<file path="src/rtl/pipe_pkg.sv">
// pipe_pkg: shared types and constants for the pipeline hazard control slice
package pipe_pkg;
  typedef enum logic {RUN, STALL} state_t;
  localparam logic [4:0] REG_ZERO = 5'd0;
  localparam int STALL_MAX = 15;
endpackage

</file>
<file path="src/rtl/hazard_ctrl_if.sv">
// hazard_ctrl_if: decode/ID-EX operand fields in, upstream pipeline control and perf counters out
interface hazard_ctrl_if #(parameter int CNT_W = 16);
  logic [4:0] if_id_rs;
  logic [4:0] if_id_rt;
  logic id_uses_rt;
  logic id_ex_memRead;
  logic [4:0] id_ex_rt;
  logic branch_taken;
  logic pc_write;
  logic if_id_write;
  logic id_ex_bubble;
  logic flush_if_id;
  logic flush_id_ex;
  logic flush_ex_mem;
  logic busy;
  logic [CNT_W-1:0] stall_count;
  logic [CNT_W-1:0] flush_count;
  modport master (
    output if_id_rs, if_id_rt, id_uses_rt, id_ex_memRead, id_ex_rt, branch_taken,
    input pc_write, if_id_write, id_ex_bubble, flush_if_id, flush_id_ex, flush_ex_mem, busy,
    input stall_count, flush_count
  );
  modport slave (
    input if_id_rs, if_id_rt, id_uses_rt, id_ex_memRead, id_ex_rt, branch_taken,
    output pc_write, if_id_write, id_ex_bubble, flush_if_id, flush_id_ex, flush_ex_mem, busy,
    output stall_count, flush_count
  );
endinterface

</file>
<file path="src/rtl/sat_counter.sv">
// sat_counter: event counter that sticks at all-ones instead of wrapping
module sat_counter #(
  parameter int W = 16
) (
  input  logic         clock,
  input  logic         reset_n,
  input  logic         inc,
  output logic [W-1:0] count
);
  always_ff @(posedge clock or negedge reset_n)
    if (!reset_n) count <= '0;
    else if (inc && count != '1) count <= count + W'(1);
endmodule

</file>
<file path="src/rtl/hazard_ctrl.sv">
// hazard_ctrl: load-use stall FSM and branch flush control for the 5-stage pipeline
module hazard_ctrl
  import pipe_pkg::*;
#(
  parameter int STALL_CYCLES = 1,
  parameter int CNT_W = 16
) (
  input logic           clock,
  input logic           reset_n,
  hazard_ctrl_if.slave  bus
);
  localparam logic [3:0] CNT_INIT = 4'(STALL_CYCLES - 1);
  state_t state, state_nx;
  logic [3:0] cnt, cnt_nx;
  logic hz, stall, flush;
  assign hz = bus.id_ex_memRead && bus.id_ex_rt != REG_ZERO &&
              (bus.id_ex_rt == bus.if_id_rs || (bus.id_uses_rt && bus.id_ex_rt == bus.if_id_rt));
  always_ff @(posedge clock or negedge reset_n)
    if (!reset_n) begin
      state <= RUN;
      cnt   <= '0;
    end else begin
      state <= state_nx;
      cnt   <= cnt_nx;
    end
  // reset_n gates the Mealy outputs so a held reset shows reset values even with a live hazard
  always_comb begin
    flush    = reset_n && bus.branch_taken;
    stall    = reset_n && !flush && (state == STALL || hz);
    state_nx = state;
    cnt_nx   = cnt;
    if (flush) begin
      state_nx = RUN;
      cnt_nx   = '0;
    end else if (state == STALL) begin
      state_nx = (cnt == 4'd1) ? RUN : STALL;
      cnt_nx   = cnt - 4'd1;
    end else if (hz && STALL_CYCLES > 1) begin
      state_nx = STALL;
      cnt_nx   = CNT_INIT;
    end
  end
  assign bus.pc_write     = !stall;
  assign bus.if_id_write  = !stall;
  assign bus.id_ex_bubble = stall;
  assign bus.flush_if_id  = flush;
  assign bus.flush_id_ex  = flush;
  assign bus.flush_ex_mem = flush;
  assign bus.busy         = reset_n && state == STALL;
  sat_counter #(.W(CNT_W)) u_stall_cnt (
    .clock  (clock),
    .reset_n(reset_n),
    .inc    (stall),
    .count  (bus.stall_count)
  );
  sat_counter #(.W(CNT_W)) u_flush_cnt (
    .clock  (clock),
    .reset_n(reset_n),
    .inc    (flush),
    .count  (bus.flush_count)
  );
endmodule

</file>
<file path="src/flat_wrapper.sv">
// flat-port wrapper written by rule: the top's interface ports become plain ports
module hazard_ctrl_flat import pipe_pkg::*;
#(
  parameter int STALL_CYCLES = 1,
  parameter int CNT_W = 16
)
  (clock, reset_n, bus_if_id_rs, bus_if_id_rt, bus_id_uses_rt, bus_id_ex_memRead, bus_id_ex_rt, bus_branch_taken, bus_pc_write, bus_if_id_write, bus_id_ex_bubble, bus_flush_if_id, bus_flush_id_ex, bus_flush_ex_mem, bus_busy, bus_stall_count, bus_flush_count);
  hazard_ctrl_if #(.CNT_W(CNT_W)) bus_i ();
  input logic clock;
  input logic reset_n;
  input wire logic [$bits(bus_i.if_id_rs)-1:0] bus_if_id_rs;
  input wire logic [$bits(bus_i.if_id_rt)-1:0] bus_if_id_rt;
  input wire logic [$bits(bus_i.id_uses_rt)-1:0] bus_id_uses_rt;
  input wire logic [$bits(bus_i.id_ex_memRead)-1:0] bus_id_ex_memRead;
  input wire logic [$bits(bus_i.id_ex_rt)-1:0] bus_id_ex_rt;
  input wire logic [$bits(bus_i.branch_taken)-1:0] bus_branch_taken;
  output wire logic [$bits(bus_i.pc_write)-1:0] bus_pc_write;
  output wire logic [$bits(bus_i.if_id_write)-1:0] bus_if_id_write;
  output wire logic [$bits(bus_i.id_ex_bubble)-1:0] bus_id_ex_bubble;
  output wire logic [$bits(bus_i.flush_if_id)-1:0] bus_flush_if_id;
  output wire logic [$bits(bus_i.flush_id_ex)-1:0] bus_flush_id_ex;
  output wire logic [$bits(bus_i.flush_ex_mem)-1:0] bus_flush_ex_mem;
  output wire logic [$bits(bus_i.busy)-1:0] bus_busy;
  output wire logic [$bits(bus_i.stall_count)-1:0] bus_stall_count;
  output wire logic [$bits(bus_i.flush_count)-1:0] bus_flush_count;
  assign bus_i.if_id_rs = bus_if_id_rs;
  assign bus_i.if_id_rt = bus_if_id_rt;
  assign bus_i.id_uses_rt = bus_id_uses_rt;
  assign bus_i.id_ex_memRead = bus_id_ex_memRead;
  assign bus_i.id_ex_rt = bus_id_ex_rt;
  assign bus_i.branch_taken = bus_branch_taken;
  assign bus_pc_write = bus_i.pc_write;
  assign bus_if_id_write = bus_i.if_id_write;
  assign bus_id_ex_bubble = bus_i.id_ex_bubble;
  assign bus_flush_if_id = bus_i.flush_if_id;
  assign bus_flush_id_ex = bus_i.flush_id_ex;
  assign bus_flush_ex_mem = bus_i.flush_ex_mem;
  assign bus_busy = bus_i.busy;
  assign bus_stall_count = bus_i.stall_count;
  assign bus_flush_count = bus_i.flush_count;
  hazard_ctrl #(.STALL_CYCLES(STALL_CYCLES), .CNT_W(CNT_W)) u_core (.clock(clock), .reset_n(reset_n), .bus(bus_i));
endmodule
</file>
<file path="config.mk">
export PLATFORM = ihp-sg13g2
export DESIGN_NAME = hazard_ctrl_flat
export DESIGN_NICKNAME = d
export VERILOG_FILES = /design/src/rtl/pipe_pkg.sv /design/src/rtl/hazard_ctrl_if.sv /design/src/rtl/sat_counter.sv /design/src/rtl/hazard_ctrl.sv /design/src/flat_wrapper.sv
export SDC_FILE = /design/constraint.sdc
export NUM_CORES = 1
export LEC_CHECK = 0
export BUFFER_PORTS_ARGS = -buffer_cell sg13g2_buf_2
export CORE_MARGIN = 20
export CORE_UTILIZATION = 52
export CTS_CLUSTER_DIAMETER = 30
export DETAILED_ROUTE_END_ITERATION = 8
export HOLD_SLACK_MARGIN = 0.03
export PLACE_DENSITY = 0.81
export SYNTH_ARGS = -nofsm -noshare
export SYNTH_HDL_FRONTEND = slang
export SYNTH_SLANG_ARGS = --single-unit
</file>
<file path="constraint.sdc">
create_clock -name clock -period 1.3 [get_ports clock]
set_input_delay 0.13 -clock clock [delete_from_list [all_inputs] [get_ports clock]]
set_output_delay 0.13 -clock clock [all_outputs]
set_load 0.005 [all_outputs]
</file>
==> impl_metrics.toml, run 1 <==
[route]
num_vias = 1549
wl_metal2_um = 3430
wl_metal4_um = 70
first_iter_violations = 45
drc = 0
first_pass_iters = 4
final_antenna_net_count = 0
routedWlPerCell_um = 22.9
wl_um = 6400
vias_per_cell = 5.53
metal3WireLength_um = 2900

[sta]
tightest_slew_ns = 0.218
fin_hold_ws_ns = 0.143
fin_tns_setup_ns = 0
slew_violations = 0
clock.fmax_mhz = 817
drv_fanout = 0
hold_viol = 0
rsz0062_at_grt = "no"
clock-skew-final_ns = 0.00489
min_period_ns = 1.22
finalCritPeriodShare_pct = 94.2
max_slew_margin_pct = 91.3
setup_viol_count_final = 0

[cells_and_area]
final_nets = 299
syn_to_final_growth_pct = 24.9
layout-drive-gt1-share_pct = 28.2
diodes = 0

[floorplanning]
die_w_um = 121
ios = 59
die_h_um = 121
start_util_pct = 56.0
fp.coreArea_um2 = 6100
die_area_um2 = 14600
rows = 20
nWellTaps = 0

[yosys]
syn_nets = 209
yosysMostFrequentCell = "dfrbpq_1"
ys_ff_latch = 37
synth_common_cells = "dfrbpq_1, xor2_1, inv_1, nor2_1, xnor2_1"
yosys-top-cells-area = "dfrbpq_1, xor2_1, xnor2_1"
synth_top_area_share_pct = 53.1
syn_inst = 189
synth_area_um2 = 3410
syn_avg_cell_area_um2 = 18.1
yosys_warnings = 1
yosysSeqAreaShare_pct = 53.1
yosysUniqueCellTypes = 30
synth_top_area_cell = "dfrbpq_1"
ys.flop_type = "dfrbpq_1"

[global_routing]
grt_max_degree = 9
grt_pass1_vias = 1562
track_usage_pct = 6.14
antenna_found_initial = 0
grt_pass1_wl_um = 9820
gr-total-overflow = 0

[clock_tree]
htreeDepth = 3
ctsHoldBuffers = 0
max-clock-path-buffers = 2
cts_tree = "built"
cts_root_buf = "buf_4"
cts.clk_slew.worst_paths_ns = 0.04
cts_buffers = 9
clk_latency_ns = 0.22
numClockSinks = 37

[place]
place_congestion = 0.531
hpwl_um = 5230
port-buffer-count = 58

[pwr]
p_leak_nw = 138
peakVddDrop_mv = 7.11
p_per_area_nw_per_um2 = 614

[job]
maxCapViolCount = 0

[setup_path]
reg2reg_depth = 7
start_kind = "flip-flop"
path_max_fanout = 7
r2r_start = "u_core.u_stall_cnt.count[5]"
crit_type = "reg2reg"
crit_path_start = "u_core.u_stall_cnt.count[5]"
r2r-end = "u_core.u_stall_cnt.count[10]"
rrSetupSlack_ns = 0.08
end_kind = "flip-flop"
setup.worst_path.end = "u_core.u_stall_cnt.count[10]"
arrival_ns = 1.32
required_ns = 1.39

[min_path]
worstHoldPathType = "in2async"

[status]
status = "complete, no violations"
==> per-stage QoR <==
step / util (%) / setup slack (ns) / area (µm²) / power [mW] / instances
4_1_cts: 69.1 / 0.0378 / 4210 / 2.63 / 276
3_3_place_gp: 66.7 / 0.0580 / 4060 / 2.11 / 264
3_5_place_dp: 66.7 / -0.00823 / 4060 / 2.12 / 264
5_1_grt: 70.0 / 0.000442 / 4270 / 2.73 / 280
6_report: 70.0 / 0.0757 / 4270 / 2.62 / 280
2_1_floorplan: - / 0.130 / 3410 / 1.91 / 189
==> cells in the final DEF, fill, tap and decap left out, types with 4 or more instances in the layout <==
cell / Yosys / final
nand4_1: 7 / 7
buf_4: 0 / 9
nor3_1: 13 / 10
nor3_2: 1 / 4
xor2_1: 20 / 20
and2_1: 4 / 4
nor2_1: 15 / 15
buf_2: 0 / 59
xnor2_1: 15 / 15
inv_1: 17 / 20
nand3_1: 4 / 4
dfrbpq_1: 37 / 36
o21ai_1: 6 / 6
or2_1: 4 / 4
buf_1: 3 / 23
nand2_1: 13 / 13
==> power breakdown <==
| part | internal [mW] | switching [mW] |
|---|---|---|
| Sequential | 1.69 | 0.0609 |
| Combinational | 0.181 | 0.169 |
| Clock | 0.260 | 0.256 |
==> logic make-up (layout without fill, tap and decap cells) <==
kind of cell / Yosys count / count (layout) / synth area share [%]
AO/OA/AOI/OAI: 13 / 13 / 3.93
buffers and inverters: 21 / 112 / 4.04
multiplexers: 5 / 5 / 2.76
AND/OR/NAND/NOR: 78 / 78 / 21.3
XOR/XNOR: 35 / 35 / 14.9
flip-flops: 37 / 37 / 53.1
==> layout make-up <==
class | instances | area [µm²]
clock inverters | 3 | 16.3
fillers | 294 | 1830
repair buffers | 83 | 726
flip-flops and latches | 37 | 1810
multi-input cells | 131 | 1490
inverters | 17 | 92.5
clock buffers | 9 | 131
==> repair_timing <==
item / 4_1_cts / 5_1_grt
setup endpoints to repair: 0 / 9
setup buffers: 0 / 4
resized for setup: 0 / 5
==> critical path: stages (launching register included) <==
cell and delay, ns:
dfrbpq_1 0.21, nand3_1 0.07, nor3_1 0.06, a221oi_1 0.20, nand2b_2 0.17, buf_1 0.11
nor4_1 0.14, xor2_1 0.13
==> sequential cells by signal, indices dropped and copies added, names as in the netlist <==
register and count:
u_core.cnt 4, u_core.state 1, u_core.u_stall_cnt.count 16, u_core.u_flush_cnt.count 16
==> worst min-delay path by stage <==
stage	cells after the start	to	start	slack [ns]
floorplan	0	u_core.cnt[0]	reset_n	0.23
global placement	1	u_core.u_flush_cnt.count[8]	u_core.u_flush_cnt.count[8]	0.28
detailed placement	1	u_core.u_stall_cnt.count[10]	u_core.u_stall_cnt.count[10]	0.28
CTS	1	u_core.state	reset_n	0.14
global route	1	u_core.state	reset_n	0.13
finish	1	u_core.state	reset_n	0.14
==> metal layers <==
metal,share of wire [%],track usage (%)
Metal2,54,15.5
Metal3,45,9.78
Metal4,1.1,0
Metal5,0,0
No activity file was read; power rests on OpenSTA's default activity.
==> run 2, diff against run 1 <==
==> constraint.sdc (replaced) <==
create_clock -name clock -period 1.3 [get_ports clock]
set_input_delay 0.065 -clock clock [delete_from_list [all_inputs] [get_ports clock]]
set_output_delay 0.065 -clock clock [all_outputs]
set_load 0.005 [all_outputs]
==> impl_metrics.toml, run 2 (synthesis results as in run 1) <==
[status]
status = "complete, no violations"

[route]
first_iter_violations = 45
routedWlPerCell_um = 23.0
first_pass_iters = 4
num_vias = 1552
drc = 0
vias_per_cell = 5.46
wl_um = 6540
final_antenna_net_count = 0

[global_routing]
gr-total-overflow = 0
track_usage_pct = 6.12
grt_max_degree = 9
grt_pass1_wl_um = 9680
antenna_found_initial = 0
grt_pass1_vias = 1588

[sta]
drv_fanout = 0
min_period_ns = 1.29
hold_viol = 0
clock-skew-final_ns = 0.00131
worst_slack_ns = 0.0138
slew_violations = 0
rsz0062_at_grt = "yes"
finalCritPeriodShare_pct = 98.9
clock.fmax_mhz = 778
max_slew_margin_pct = 91.1
tightest_slew_ns = 0.224
setup_viol_count_final = 0

[setup_path]
crit_chain = "nand4_1 -> buf_1 -> nor3_2 -> a221oi_1 -> nand2b_2 -> buf_1 -> nor4_1 -> xor2_1"
critPathMaxStageDelay_ns = 0.20
end_kind = "flip-flop"
start_kind = "flip-flop"
path_max_fanout = 7
crit_top_cell = "buf_1"
slowest_stage = "a221oi_1"
required_ns = 1.39
arrival_ns = 1.38
crit_type = "reg2reg"
rrSetupSlack_ns = 0.01

[job]
maxCapViolCount = 0

[floorplanning]
die_area_um2 = 14600
die_h_um = 121
nWellTaps = 0
die_w_um = 121
start_util_pct = 56.0
rows = 20
ios = 59
fp.coreArea_um2 = 6100

[pwr]
power_mw = 2.61
p_per_area_nw_per_um2 = 602
p_leak_nw = 133
peakVddDrop_mv = 11.1

[clock_tree]
cts_tree = "built"
numClockSinks = 37
max-clock-path-buffers = 2
cts.clk_slew.worst_paths_ns = 0.04
htreeDepth = 3
cts_buffers = 9
ctsHoldBuffers = 0
clk_latency_ns = 0.22
cts_root_buf = "buf_4"

[cells_and_area]
final_common_cell = "buf_2"
stdcell_count = 284
fin_util_pct = 71.0
top_regs = "u_core.u_flush_cnt.count: 16 flops, u_core.u_stall_cnt.count: 16 flops, u_core.cnt: 4 flops"
layout-drive-gt1-share_pct = 31.7
final_nets = 303
final_cell_mix = "buf_2, dfrbpq_1, buf_1, inv_1, xor2_1"
diodes = 0
syn_to_final_growth_pct = 26.8

[place]
placed_cells = 259
hpwl_um = 5120
port-buffer-count = 58
post-place-ws_ns = 0.0294
place_congestion = 0.531

[min_path]
worstHoldPathType = "in2async"
[run 2: cell count changes in the layout (fill, tap and decap cells not counted), sizes merged]
cell | previous run | this run
buf | 92 | 96
[run 2: path summary, 6_finish.rpt]
path / from / end / depth (start not counted)
min in group clock: bus_branch_taken / u_core.u_flush_cnt.count[4] / 5
worst min register to register: u_core.u_flush_cnt.count[3] / u_core.u_flush_cnt.count[3] / 1
worst max-delay path: u_core.u_stall_cnt.count[3] / u_core.u_stall_cnt.count[10] / 8
worst min-delay path: reset_n / u_core.u_flush_cnt.count[9] / 1
max in group asynchronous: reset_n / u_core.u_stall_cnt.count[4] / 4
worst max register to register: u_core.u_stall_cnt.count[3] / u_core.u_stall_cnt.count[10] / 8
[run 2: through the flow]
stage	area (µm²)	TNS (ns)	hold slack (ns)
after global routing	4330	-0.420	0.0768
final	4330	0	0.0808
after CTS	4170	0	0.0774
after floorplan	3410	0	0.162
after detailed placement	4010	0	0.282
after global placement	4010	0	0.278
[run 2: critical path: cells and delay by family, from the launching register on]
kind / cells / cell delay [ns]
xor gates and xnor gates: 1 / 0.16
AOI/OAI and AO/OA: 1 / 0.20
DFF: 1 / 0.19
buffers and inverters: 2 / 0.19
and+or+nand+nor: 4 / 0.42
[run 2: area by class of cell]
cell class | count | area (µm²)
Multi-Input combinational cell | 131 | 1530
Inverter | 17 | 92.5
Timing Repair Buffer | 87 | 748
Fill cell | 296 | 1770
Clock buffer | 9 | 131
Sequential cell | 37 | 1820
Clock inverter | 3 | 16.3
[run 2: layer usage]
| metal | GRT usage [%] | wire, µm |
|---|---|---|
| Metal2 | 15.2 | 3590 |
| Metal3 | 9.93 | 2890 |
| Metal4 | 0 | 50 |
| Metal5 | 0 | 0 |
[run 2: power by group]
group	internal [mW]	switching [mW]	total [mW]
Combinational	0.180	0.162	0.342
Clock	0.260	0.243	0.503
Sequential	1.69	0.0679	1.76
Total	2.13	0.473	2.61
[run 2: what timing repair did]
action / 4_1_cts / 5_1_grt
gates cloned: 0 / 0
pin swaps: 1 / 9
endpoints found under the setup margin: 1 / 14
gates resized for setup: 0 / 16
setup buffers: 1 / 12
==> run 3, diff against run 2 <==
CORE_UTILIZATION = 30   (was 52)
CTS_BUF_LIST = sg13g2_buf_16   (was not set)
PLACE_DENSITY = not set   (was 0.81)
SLEW_MARGIN = 20   (was not set)
==> impl_metrics.toml, run 3 (synthesis results as in run 1) <==
[global_routing]
antenna_found_initial = 0
grt_pass1_wl_um = 10500
grt_max_degree = 9
track_usage_pct = 4.42
grt_pass1_vias = 1640
gr-total-overflow = 0

[setup_path]
cp_top_family = "simple AND/OR/NAND/NOR gates"
required_ns = 1.33
end_kind = "flip-flop"
start_kind = "flip-flop"
arrival_ns = 1.27
crit_chain = "and2_1 -> and4_1 -> a221oi_1 -> nand2b_2 -> buf_8 -> nor4_1 -> xor2_1"
crit_type = "reg2reg"
path_max_fanout = 5
crit_buf_inv = 1
critPathMaxStageDelay_ns = 0.22
slowest_stage = "a221oi_1"

[cells_and_area]
ff_latch_area_um2 = 1810
top_regs = "u_core.u_flush_cnt.count: 16 flops, u_core.u_stall_cnt.count: 16 flops, u_core.cnt: 4 flops"
multiInputGateArea_um2 = 1490
diodes = 0
stdcell_count = 278
layout-drive-gt1-share_pct = 28.4
final_cell_mix = "buf_2, dfrbpq_1, inv_1, xor2_1, buf_1"
final_nets = 297
syn_to_final_growth_pct = 32.6
n_fill_cell = 687
final_common_cell = "buf_2"
fin_util_pct = 41.8

[pwr]
seq_power_share_pct = 50.7
p_leak_nw = 417
p_clk_share_pct = 39.7
power_mw = 3.48
p_int_mw = 2.88
peakVddDrop_mv = 9.33
swShare_pct = 17.2
p_per_area_nw_per_um2 = 769
comb_power_share_pct = 9.7
switchingPower_mw = 0.599

[sta]
clock-skew-final_ns = 0.00203
min_period_ns = 1.23
setup_viol_count_final = 0
slew_violations = 0
hold_viol = 0
finalCritPeriodShare_pct = 94.8
worst_slack_ns = 0.0675
max_slew_margin_pct = 90.9
rsz0062_at_grt = "no"
tightest_slew_ns = 0.229
fin_tns_setup_ns = 0
drv_fanout = 0
clock.fmax_mhz = 811

[floorplanning]
fp.coreArea_um2 = 10800
start_util_pct = 31.5
die_h_um = 147
ios = 59
die_area_um2 = 21500
die_w_um = 147
nWellTaps = 0
rows = 27

[route]
final_antenna_net_count = 0
num_vias = 1539
first_iter_violations = 54
first_pass_iters = 4
drc = 0
vias_per_cell = 5.54
routedWlPerCell_um = 23.9
wl_um = 6650

[job]
maxCapViolCount = 0

[clock_tree]
cts_root_buf = "buf_16"
max-clock-path-buffers = 2
cts_tree = "built"
cts_buffers = 9
cts.clk_slew.worst_paths_ns = 0.02
clk_latency_ns = 0.16
numClockSinks = 37
htreeDepth = 3

[place]
port-buffer-count = 58
hpwl_um = 5390
place_congestion = 0.533
post-place-ws_ns = 0.0347
placed_cells = 261

[status]
status = "complete, no violations"

[min_path]
worstHoldPathType = "in2async"
[run 3: cell types whose count changed in the layout (fill, tap and decap cells not counted), sizes merged]
cell  before  now
buf       96   90
[run 3: worst paths after layout]
kind / startpoint / depth (start not counted) / end / slack (ns)
setup / recovery: u_core.u_stall_cnt.count[12] / 7 / u_core.u_stall_cnt.count[10] / 0.07
hold / removal: reset_n / 1 / u_core.u_stall_cnt.count[12] / 0.14
setup reg to reg: u_core.u_stall_cnt.count[12] / 7 / u_core.u_stall_cnt.count[10] / 0.07
hold reg to reg: u_core.u_flush_cnt.count[7] / 1 / u_core.u_flush_cnt.count[7] / 0.29
max in group asynchronous: reset_n / 3 / u_core.u_flush_cnt.count[8] / 0.63
min in group clock: bus_branch_taken / 5 / u_core.u_flush_cnt.count[0] / 0.28
[run 3: final cells by class]
cell class	count	area share (%)
Clock buffer	9	9.01
Clock inverter	3	0.361
Inverter	17	2.04
Multi-Input combinational cell	131	32.8
Sequential cell	37	40.0
Timing Repair Buffer	81	15.7
[run 3: layer usage]
metal   routed length [µm]  vias to the layer above  global-route usage [%]  part of all wire [%]
Metal4                 170                        0                       0                   2.6
Metal1                   -                      841                       -                     -
Metal5                   0                        -                       0                     0
Metal3                2910                       26                    6.95                    44
Metal2                3560                      672                    11.3                    54
[run 3: worst reg2reg max path: cells and delay by family, from the launching register on]
family	cells	stage delay, ns
AO/OA/AOI/OAI	1	0.22
XOR/XNOR	1	0.14
buffers and inverters	1	0.11
flip-flops	1	0.17
AND/OR/NAND/NOR	4	0.48
[run 3: what timing repair did]
item | CTS | global route
setup buffers | 0 | 5
resized for setup | 0 | 4
endpoints found under the setup margin | 0 | 12
hold endpoints to repair | 0 | 0
hold buffers | 0 | 0
[run 3: through the flow]
stage	instance area (µm²)	hold slack [ns]
finish	4530	0.140
CTS	4450	0.125
global route	4530	0.140
detailed placement	4030	0.281
floorplan	3410	0.162
global placement	4030	0.280
[run 3: power groups by stage]
| stage | sequential (mW) | clock (mW) | combinational, mW |
|---|---|---|---|
| floorplan | 1.79 | 0 | 0.124 |
| global placement | 1.77 | 0 | 0.336 |
| detailed placement | 1.78 | 0 | 0.342 |
| CTS | 1.77 | 1.41 | 0.343 |
| global route | 1.78 | 1.46 | 0.372 |
| finish | 1.77 | 1.38 | 0.337 |
